## config.mk

```make
export PLATFORM = ihp-sg13g2
export DESIGN_NAME = schedule_multi_flat
export DESIGN_NICKNAME = d
export VERILOG_FILES = /design/src/rtl/schedule_multi_if.sv /design/src/rtl/schedule_multi.sv /design/src/flat_wrapper.sv
export SDC_FILE = /design/constraint.sdc
export NUM_CORES = 1
export LEC_CHECK = 0
export BUFFER_PORTS_ARGS = -buffer_cell sg13g2_buf_2
export CAP_MARGIN = 20
export CORE_MARGIN = 20
export CORE_UTILIZATION = 43
export CTS_CLUSTER_SIZE = 8
export DETAILED_ROUTE_END_ITERATION = 8
export GPL_TIMING_DRIVEN = 0
export PLACE_DENSITY_LB_ADDON = 0.12
export REMOVE_ABC_BUFFERS = 1
export SLEW_MARGIN = 20
export SYNTH_ARGS = -nofsm -noshare
export SYNTH_HDL_FRONTEND = slang
export SYNTH_SLANG_ARGS = --single-unit
```

## constraint.sdc

```tcl
create_clock -name clk -period 2.4 [get_ports clk]
set_input_delay 0.24 -clock clk [delete_from_list [all_inputs] [get_ports clk]]
set_output_delay 0.24 -clock clk [all_outputs]
set_load 0.02 [all_outputs]
```

## src/rtl/schedule_multi_if.sv

```systemverilog
// Shared types for the schedule stage plus the reservation-station / issue-FIFO
// bundle that connects it to its neighbours.

package schedule_multi_pkg;
    localparam int unsigned ADDR_W  = 4;
    localparam int unsigned OPT_W   = 4;
    localparam int unsigned IMM_W   = 8;
    localparam int unsigned TAG_W   = 3;
    localparam int unsigned DEST_W  = 6;

    typedef logic [ADDR_W-1:0] res_st_addr_t;

    typedef struct packed {
        logic [OPT_W-1:0] optype;
        logic [IMM_W-1:0] imm;
    } op_t;

    // qj/qk are producer tags; zero means the operand is available
    typedef struct packed {
        op_t               op;
        logic [TAG_W-1:0]  qj;
        logic [TAG_W-1:0]  qk;
        logic [DEST_W-1:0] dest;
    } res_st_cell_t;
endpackage

interface schedule_multi_if
    import schedule_multi_pkg::*;
#(
    parameter int unsigned WINDOW      = 4,
    parameter int unsigned ISSUE_WIDTH = 2,
    parameter int unsigned CNT_W       = $clog2(ISSUE_WIDTH + 1)
);
    res_st_addr_t [WINDOW-1:0]      res_st_rd_addr;
    res_st_cell_t [WINDOW-1:0]      res_st_rd_in;
    logic [CNT_W-1:0]               fifo_free;
    logic [ISSUE_WIDTH-1:0]         fifo_wr_en;
    res_st_cell_t [ISSUE_WIDTH-1:0] op_out;
    logic [CNT_W-1:0]               issue_count;

    modport master (
        output res_st_rd_addr, fifo_wr_en, op_out, issue_count,
        input  res_st_rd_in, fifo_free
    );

    modport slave (
        input  res_st_rd_addr, fifo_wr_en, op_out, issue_count,
        output res_st_rd_in, fifo_free
    );
endinterface

```

## src/rtl/schedule_multi.sv

```systemverilog
// Multi-issue select: picks up to ISSUE_WIDTH ready micro-ops from a sliding
// reservation-station window, oldest first, and slides past the issued head.

module schedule_multi
    import schedule_multi_pkg::*;
#(
    parameter int unsigned WINDOW      = 4,
    parameter int unsigned ISSUE_WIDTH = 2,
    parameter int unsigned CNT_W       = $clog2(ISSUE_WIDTH + 1)
) (
    input  logic                    clk,
    input  logic                    rst,
    input  logic                    en,
    input  logic                    flush,
    input  res_st_addr_t            flush_ptr,
    schedule_multi_if.master        bus,
    output res_st_addr_t            head_ptr
);
    localparam int unsigned H_W = $clog2(WINDOW + 1);

    res_st_addr_t      rd_ptr_q, rd_ptr_d;
    logic [WINDOW-1:0] issued_q, issued_d;

    logic [WINDOW-1:0] ready_c;
    logic [WINDOW-1:0] granted_c;
    logic [WINDOW-1:0] issued_nx_c;
    logic [CNT_W-1:0]  grant_lim_c;
    logic [CNT_W-1:0]  lane_cnt_c;
    logic [H_W-1:0]    head_adv_c;
    logic              head_stop_c;
    logic              quiet_c;

    always_ff @(posedge clk) begin
        if (rst) begin
            rd_ptr_q <= '0;
            issued_q <= '0;
        end else begin
            rd_ptr_q <= rd_ptr_d;
            issued_q <= issued_d;
        end
    end

    assign head_ptr = rd_ptr_q;

    // window read addresses wrap with the address width
    always_comb begin
        bus.res_st_rd_addr = '0;
        for (int i = 0; i < WINDOW; i++) begin
            bus.res_st_rd_addr[i] = rd_ptr_q + ADDR_W'(i);
        end
    end

    always_comb begin
        ready_c = '0;
        for (int i = 0; i < WINDOW; i++) begin
            ready_c[i] = bus.res_st_rd_in[i].op.optype[0] && !issued_q[i]
                      && (bus.res_st_rd_in[i].qj == '0)
                      && (bus.res_st_rd_in[i].qk == '0);
        end
    end

    assign quiet_c     = rst || flush || !en;
    assign grant_lim_c = (bus.fifo_free > CNT_W'(ISSUE_WIDTH)) ? CNT_W'(ISSUE_WIDTH)
                                                                : bus.fifo_free;

    // lowest-index ready slots fill lanes in order, no gaps
    always_comb begin
        granted_c       = '0;
        lane_cnt_c      = '0;
        bus.fifo_wr_en  = '0;
        bus.op_out      = '0;
        for (int i = 0; i < WINDOW; i++) begin
            if (!quiet_c && ready_c[i] && (lane_cnt_c < grant_lim_c)) begin
                granted_c[i] = 1'b1;
                for (int j = 0; j < ISSUE_WIDTH; j++) begin
                    if (lane_cnt_c == CNT_W'(j)) begin
                        bus.fifo_wr_en[j] = 1'b1;
                        bus.op_out[j]     = bus.res_st_rd_in[i];
                    end
                end
                lane_cnt_c = lane_cnt_c + CNT_W'(1);
            end
        end
        bus.issue_count = lane_cnt_c;
    end

    // count the run of issued slots at the head of the updated vector
    always_comb begin
        issued_nx_c = issued_q | granted_c;
        head_adv_c  = '0;
        head_stop_c = 1'b0;
        for (int i = 0; i < WINDOW; i++) begin
            if (!head_stop_c && issued_nx_c[i]) begin
                head_adv_c = head_adv_c + H_W'(1);
            end else begin
                head_stop_c = 1'b1;
            end
        end
    end

    always_comb begin
        rd_ptr_d = rd_ptr_q;
        issued_d = issued_q;
        if (flush) begin
            rd_ptr_d = flush_ptr;
            issued_d = '0;
        end else if (en) begin
            rd_ptr_d = rd_ptr_q + ADDR_W'(head_adv_c);
            issued_d = issued_nx_c >> head_adv_c;
        end
    end
endmodule

```

## src/flat_wrapper.sv

```systemverilog
// flat-port wrapper written by rule: the top's interface ports become plain ports
module schedule_multi_flat import schedule_multi_pkg::*;
#(
    parameter int unsigned WINDOW      = 4,
    parameter int unsigned ISSUE_WIDTH = 2,
    parameter int unsigned CNT_W       = $clog2(ISSUE_WIDTH + 1)
)
  (clk, rst, en, flush, flush_ptr, head_ptr, bus_res_st_rd_addr, bus_fifo_wr_en, bus_op_out, bus_issue_count, bus_res_st_rd_in, bus_fifo_free);
  schedule_multi_if #(.WINDOW(WINDOW), .ISSUE_WIDTH(ISSUE_WIDTH), .CNT_W(CNT_W)) bus_i ();
  input  logic clk;
  input  logic rst;
  input  logic en;
  input  logic flush;
  input  res_st_addr_t flush_ptr;
  output res_st_addr_t head_ptr;
  output wire logic [$bits(bus_i.res_st_rd_addr)-1:0] bus_res_st_rd_addr;
  output wire logic [$bits(bus_i.fifo_wr_en)-1:0] bus_fifo_wr_en;
  output wire logic [$bits(bus_i.op_out)-1:0] bus_op_out;
  output wire logic [$bits(bus_i.issue_count)-1:0] bus_issue_count;
  input wire logic [$bits(bus_i.res_st_rd_in)-1:0] bus_res_st_rd_in;
  input wire logic [$bits(bus_i.fifo_free)-1:0] bus_fifo_free;
  assign bus_res_st_rd_addr = bus_i.res_st_rd_addr;
  assign bus_fifo_wr_en = bus_i.fifo_wr_en;
  assign bus_op_out = bus_i.op_out;
  assign bus_issue_count = bus_i.issue_count;
  assign bus_i.res_st_rd_in = bus_res_st_rd_in;
  assign bus_i.fifo_free = bus_fifo_free;
  schedule_multi #(.WINDOW(WINDOW), .ISSUE_WIDTH(ISSUE_WIDTH), .CNT_W(CNT_W)) u_core (.clk(clk), .rst(rst), .en(en), .flush(flush), .flush_ptr(flush_ptr), .bus(bus_i), .head_ptr(head_ptr));
endmodule
```

==> impl_metrics.env, run 1 <==
export IMPL_area_growth_pct=55.6
export IMPL_hold_end="u_core.head_ptr[3]"
export IMPL_setup_tns_final_ps=0
export IMPL_cts_tree="done"
export IMPL_cts_hold_buffers=0
export IMPL_multi_input_area_sq_um=2530
export IMPL_n_tap_cell=0
export IMPL_htree_levels=1
export IMPL_wl_metal2_mm=7.25
export IMPL_yosysTopAreaCellShare_pct=12.1
export IMPL_cts_root_buf="buf_4"
export IMPL_ant_nets=0
export IMPL_grt_pass1_vias=2866
export IMPL_diodes=0
export IMPL_hold_path_class="in2reg"
export IMPL_portBuffers=165
export IMPL_numCtsBuffers=3
export IMPL_crit_type="in2out"
export IMPL_rows=22
export IMPL_drv_fanout=0
export IMPL_placed_cells=506
export IMPL_min_period_ps=2290
export IMPL_synth_seq_cells=7
export IMPL_synth_area_per_cell_sq_um=10.1
export IMPL_synthTopCellsByArea="a21oi_1, o21ai_1, dfrbpq_1, buf_1, a22oi_1"
export IMPL_clockBufferDepth=2
export IMPL_powerDensity_nw_per_um2=78.9
export IMPL_period_share_pct=95.4
export IMPL_worstSetupEndpointType="primary output"
export IMPL_relSlewSlack_pct=82.4
export IMPL_synth_flop_cell="dfrbpq_1"
export IMPL_p_leak_nw=156
export IMPL_hold_violations=0
export IMPL_core_area_sq_um=7300
export IMPL_instances_no_fill=533
export IMPL_worst_pin_slew_ps=440
export IMPL_vias_per_cell=5.81
export IMPL_nFillCells=412
export IMPL_layout_commonest_cell="buf_2"
export IMPL_gp_congestion=0.588
export IMPL_max_freq_ghz=0.437
export IMPL_remaining_drc_errors=0
export IMPL_yosys_warnings=1
export IMPL_synth_seq_area_share_pct=10.2
export IMPL_final_core_util_pct=71.6
export IMPL_initial_utilization_pct=46.0
export IMPL_clkTransAtPathRegs_ps=30
export IMPL_finClkSkew_ps=4.74
export IMPL_dr_pass1_iters=4
export IMPL_yosys_area_top_type="a21oi_1"
export IMPL_place_area_sq_um=4890
export IMPL_wl_per_cell_um=25.9
export IMPL_io_pins=178
export IMPL_grt_usage_pct=10.4
export IMPL_cp_required_ps=2160
export IMPL_vias=3097
export IMPL_hold_start="rst"
export IMPL_drv_slew=0
export IMPL_dp_hpwl_mm=11.4
export IMPL_post_synth_num_cell_types=31
export IMPL_whs_path_depth=2
export IMPL_dr_first_iter_drc_count=261
export IMPL_wl_metal4_um=679
export IMPL_die_w_um=128
export IMPL_rr_endpoint="u_core.head_ptr[2]"
export IMPL_die_h_um=128
export IMPL_route_metal3_wl_mm=5.89
export IMPL_syn_area_sq_um=3360
export IMPL_overflow=0
export IMPL_wl_mm=13.8
export IMPL_grt_pass1_wl_mm=19.2
export IMPL_synthesis_instances=333
export IMPL_crit_fanout=8
export IMPL_r2r_slack_ps=550
export IMPL_reg2reg_from="u_core.issued_q[1]"
export IMPL_nets=640
export IMPL_maxCapViolations=0
export IMPL_status="finished clean"
export IMPL_cp_arrival_ps=2050
export IMPL_ff_latch_area_sq_um=343
export IMPL_antenna_found_initial=0
export IMPL_grt_max_degree=9
export IMPL_finalInstanceArea_sq_um=5230
export IMPL_die_area_sq_um=16500
export IMPL_r2r_cells=10
export IMPL_setup_violations=0
export IMPL_final_cell_mix="buf_2, a21oi_1, o21ai_1, buf_1, inv_1"
export IMPL_final_layout_size_suffix_gt1_share_pct=36.8
export IMPL_cts_num_sinks=7
export IMPL_insertion_delay_ps=160
export IMPL_critPathLaunchType="primary input"
export IMPL_ir_drop_uv=823
## worst max-delay path: stages
cell     delay, ps
buf_2           80
buf_8           90
or2_2          160
nor4_2         190
buf_2          130
a21o_1         110
a21oi_1         70
buf_2          100
buf_4          100
nor2_1         150
nand3_1        190
buf_2          180
o21ai_1        120
buf_2          130
## routing by layer
layer	GRT usage [%]	share of wire, %
Metal5	0	0
Metal2	26.9	52
Metal4	0	4.9
Metal3	16.0	43
## cell families (layout without fill, tap and decap cells)
group	Yosys count	after routing	share of synthesized area, %
flops	7	7	10.2
mux	2	2	1.08
buf+inv	74	257	15.2
other cells	2	19	0.432
simple gates	120	120	34.5
xor+xnor	9	9	3.89
compound gates	119	119	34.7
## final cells by class
type / instances / area share [%]
inverter: 29 / 3.02
tie: 19 / 2.64
clock buffer: 3 / 0.832
timing repair buffer: 224 / 38.5
multi-input combinational: 250 / 48.3
sequential: 7 / 6.56
clock inverter: 1 / 0.104
## cell usage after synthesis (all sizes together), types with 2 or more instances
| cell | n |
|---|---|
| a21oi | 45 |
| buf | 45 |
| o21ai | 42 |
| inv | 29 |
| nand2 | 26 |
| a22oi | 21 |
| nand4 | 20 |
| nor2 | 16 |
| nand3 | 11 |
| and3 | 10 |
| nor4 | 10 |
| dfrbpq | 7 |
| a21o | 6 |
| nand2b | 6 |
| a221oi | 5 |
| xnor2 | 5 |
| and2 | 4 |
| nor2b | 4 |
| nor3 | 4 |
| xor2 | 4 |
| nand3b | 3 |
| or2 | 3 |
| mux2 | 2 |
## timing repair
action / in CTS / in global routing
setup buffers: 9 / 16
gates resized for setup: 16 / 17
setup endpoints to repair: 40 / 37
pin swaps: 5 / 10
## flip-flops by register name (all words and copies together) (netlist names)
name             count
u_core.head_ptr      4
u_core.issued_q      3
## report_power, final
group / switching, W / total [W] / internal (W)
clock: 0.0000292 / 0.0000762 / 0.0000469
combinational: 0.0000896 / 0.000172 / 0.0000820
sequential: 0.00000258 / 0.000165 / 0.000162
## stage by stage
step | worst slack (ps) | hold WS [ps] | power [W]
CTS | 3.97 | 250 | 0.000407
floorplan | -80.5 | 298 | 0.000231
global route | -38.0 | 260 | 0.000435
global placement | -731 | 420 | 0.000319
finish | 110 | 256 | 0.000413
detailed placement | -547 | 422 | 0.000327
## worst max-delay path by stage
stage                     startpoint                 to  slack [ps]  cells past startpoint
after floorplan                flush  bus_fifo_wr_en[1]         -80                      8
after global placement         flush     bus_op_out[28]        -730                     10
after detailed placement       flush     bus_op_out[28]        -550                     15
after CTS                      flush     bus_op_out[12]           4                     14
after global routing           flush     bus_op_out[12]         -40                     14
final                          flush     bus_op_out[12]         110                     14
No activity file was read; power rests on OpenSTA's default activity.
==> run 2: changes to the inputs <==
--- a/config.mk
+++ b/config.mk
@@ -5,10 +5,10 @@
 export SDC_FILE = /design/constraint.sdc
 export NUM_CORES = 1
 export LEC_CHECK = 0
+export ABC_AREA = 1
 export BUFFER_PORTS_ARGS = -buffer_cell sg13g2_buf_2
 export CAP_MARGIN = 20
-export CORE_MARGIN = 20
-export CORE_UTILIZATION = 43
+export CORE_UTILIZATION = 41
 export CTS_CLUSTER_SIZE = 8
 export DETAILED_ROUTE_END_ITERATION = 8
 export GPL_TIMING_DRIVEN = 0
==> impl_metrics.env, run 2 <==
export IMPL_crit_fanout=8
export IMPL_startpoint="flush"
export IMPL_grt_usage_pct=10.2
export IMPL_hold_start="rst"
export IMPL_fin_total_pwr_w=0.000392
export IMPL_diodes=0
export IMPL_pwr_share_clk_pct=19.9
export IMPL_reg2reg_from="u_core.issued_q[2]"
export IMPL_hold_end="u_core.head_ptr[1]"
export IMPL_htree_levels=1
export IMPL_switching_share_pct=28.0
export IMPL_finalInstanceArea_sq_um=4900
export IMPL_setup_slack_ps=118
export IMPL_rr_endpoint="u_core.head_ptr[3]"
export IMPL_remaining_drc_errors=0
export IMPL_crit_top_cell="buf_1"
export IMPL_numCtsBuffers=3
export IMPL_antenna_found_initial=0
export IMPL_grt_max_degree=9
export IMPL_max_freq_ghz=0.438
export IMPL_worst_pin_slew_ps=229
export IMPL_worstSetupEndpointType="primary output"
export IMPL_cellInternalPower_w=0.000282
export IMPL_synthesis_instances=325
export IMPL_yosys_warnings=1
export IMPL_dp_hpwl_mm=10.5
export IMPL_io_pins=178
export IMPL_die_h_um=122
export IMPL_ir_drop_uv=2220
export IMPL_post_synth_num_cell_types=27
export IMPL_hold_path_class="in2reg"
export IMPL_insertion_delay_ps=160
export IMPL_yosysTopAreaCellShare_pct=11.0
export IMPL_final_cell_mix="buf_2, inv_1, nand2_1, o21ai_1, nor2_1"
export IMPL_layout_commonest_cell="buf_2"
export IMPL_nFillCells=422
export IMPL_place_area_sq_um=4680
export IMPL_drv_slew=0
export IMPL_synth_flop_cell="dfrbpq_1"
export IMPL_synth_commonest_cells="inv_1, nand2_1, nor2_1, o21ai_1, buf_1"
export IMPL_die_area_sq_um=14900
export IMPL_ant_nets=0
export IMPL_area_growth_pct=57.3
export IMPL_p_comb_share_pct=37.9
export IMPL_sequentialPowerShare_pct=42.3
export IMPL_status="finished clean"
export IMPL_period_share_pct=95.1
export IMPL_synth_area_per_cell_sq_um=9.59
export IMPL_clockBufferDepth=2
export IMPL_maxCapViolations=0
export IMPL_max_stage_delay_ps=140
export IMPL_wl_per_cell_um=23.6
export IMPL_syn_area_sq_um=3120
export IMPL_nets=622
export IMPL_synth_seq_area_share_pct=11.0
export IMPL_n_tap_cell=0
export IMPL_place_ws_ps=-400
export IMPL_hold_violations=0
export IMPL_wl_mm=12.1
export IMPL_powerDensity_nw_per_um2=80.0
export IMPL_dr_first_iter_drc_count=137
export IMPL_clkTransAtPathRegs_ps=40
export IMPL_cp_arrival_ps=2040
export IMPL_whs_path_depth=2
export IMPL_cts_num_sinks=7
export IMPL_r2r_slack_ps=380
export IMPL_yosys_area_top_type="dfrbpq_1"
export IMPL_dr_pass1_iters=4
export IMPL_core_area_sq_um=7220
export IMPL_overflow=0
export IMPL_cp_required_ps=2160
export IMPL_grt_pass1_vias=2630
export IMPL_cts_root_buf="buf_4"
export IMPL_grt_pass1_wl_mm=17.2
export IMPL_largest_register_ffs=4
export IMPL_p_switching_w=0.000110
export IMPL_setup_violations=0
export IMPL_finClkSkew_ps=1.29
export IMPL_relSlewSlack_pct=90.9
export IMPL_die_w_um=122
export IMPL_initial_utilization_pct=43.1
export IMPL_critPathLaunchType="primary input"
export IMPL_rows=22
export IMPL_synthTopCellsByArea="dfrbpq_1, o21ai_1, nand2_1, nor2_1, a221oi_1"
export IMPL_min_period_ps=2280
export IMPL_synth_seq_cells=7
export IMPL_portBuffers=165
export IMPL_critical_path_cell_chain="buf_2, nor2_2, nand2_2, buf_1, nor3_2, nand2_2, buf_1, nand2_2, nor2_2, buf_1, buf_4, nor3_2, nand3_1, buf_1, buf_8, o21ai_1, buf_2"
export IMPL_r2r_cells=22
export IMPL_crit_path_top_delay_cell="nor3_2"
export IMPL_vias=2711
export IMPL_p_leak_nw=173
export IMPL_yosysMostFrequentCell="inv_1"
export IMPL_gp_congestion=0.549
export IMPL_drv_fanout=0
export IMPL_crit_type="in2out"
export IMPL_vias_per_cell=5.26
export IMPL_final_layout_size_suffix_gt1_share_pct=38.3
export IMPL_cts_tree="done"
run 2: cell types whose count changed in the layout (fill, tap and decap cells not counted), moves of 13 or more:
cell / delta
a21oi_1: -37
nor2_1: +22
inv_1: +14
nand4_1: -19
buf_1: -13
nand2_1: +18
run 2: kinds of logic after synthesis:
kind of cell,count (synthesis),synth area share [%]
AOI/OAI and AO/OA,79,27.1
xor gates and xnor gates,6,2.79
buffers and inverters,79,16.0
DFF,7,11.0
other,2,0.466
and+or+nand+nor,152,42.7
run 2: cell type report:
cell class / instances / area [sq um] / area share, %
clock inverter: 1 / 5.44 / 0.111
inverter: 45 / 249 / 5.07
timing repair buffer: 203 / 1850 / 37.6
tie: 19 / 138 / 2.81
clock buffer: 3 / 43.5 / 0.888
multi-input combinational: 237 / 2280 / 46.5
sequential: 7 / 343 / 6.99
run 2: how the worst max path moves through the flow:
| stage | endpoint | cells after the start | slack [ps] |
|---|---|---|---|
| floorplan | bus_fifo_wr_en[1] | 10 | 9 |
| global placement | bus_op_out[26] | 14 | -730 |
| detailed placement | u_core.head_ptr[3] | 25 | -400 |
| CTS | u_core.head_ptr[3] | 25 | 10 |
| global route | bus_op_out[26] | 19 | -20 |
| finish | bus_op_out[26] | 17 | 120 |
run 2: per-layer routing:
| metal | vias up | GRT usage (%) | routed length, um |
|---|---|---|---|
| Metal1 | 1449 | - | - |
| Metal2 | 1186 | 25.3 | 6190 |
| Metal3 | 74 | 16.4 | 5540 |
| Metal4 | 2 | 0 | 399 |
| Metal5 | - | 0 | 4 |
run 2: worst max-delay path, delay by kind of cell:
family                 cells  cell delay (ps)
and+or+nand+nor            8              800
buffers and inverters      8              890
AOI/OAI and AO/OA          1              100
run 2: stage by stage:
step                      instances  utilization [%]  hold slack, ps  TNS, ps
final                           515             67.9             235        0
after global routing            515             67.9             237    -79.0
after CTS                       508             66.6             230        0
after detailed placement        499             64.7             379    -8230
after global placement          473             62.1             383   -16210
after floorplan                 308                -             293        0
run 2: timing repair:
item                                    in CTS  in global routing
pin swaps                                    2                  6
setup buffers                                5                 10
resized for setup                           13                  9
hold buffers                                 0                  0
endpoints found under the setup margin      36                 40
run 2: power by group through the flow:
stage	clock network, W	logic, W	registers, W
global route	0.0000845	0.000162	0.000166
floorplan	0	0.0000516	0.000171
finish	0.0000779	0.000149	0.000166
detailed placement	0	0.000144	0.000167
global placement	0	0.000141	0.000167
CTS	0.0000780	0.000146	0.000166
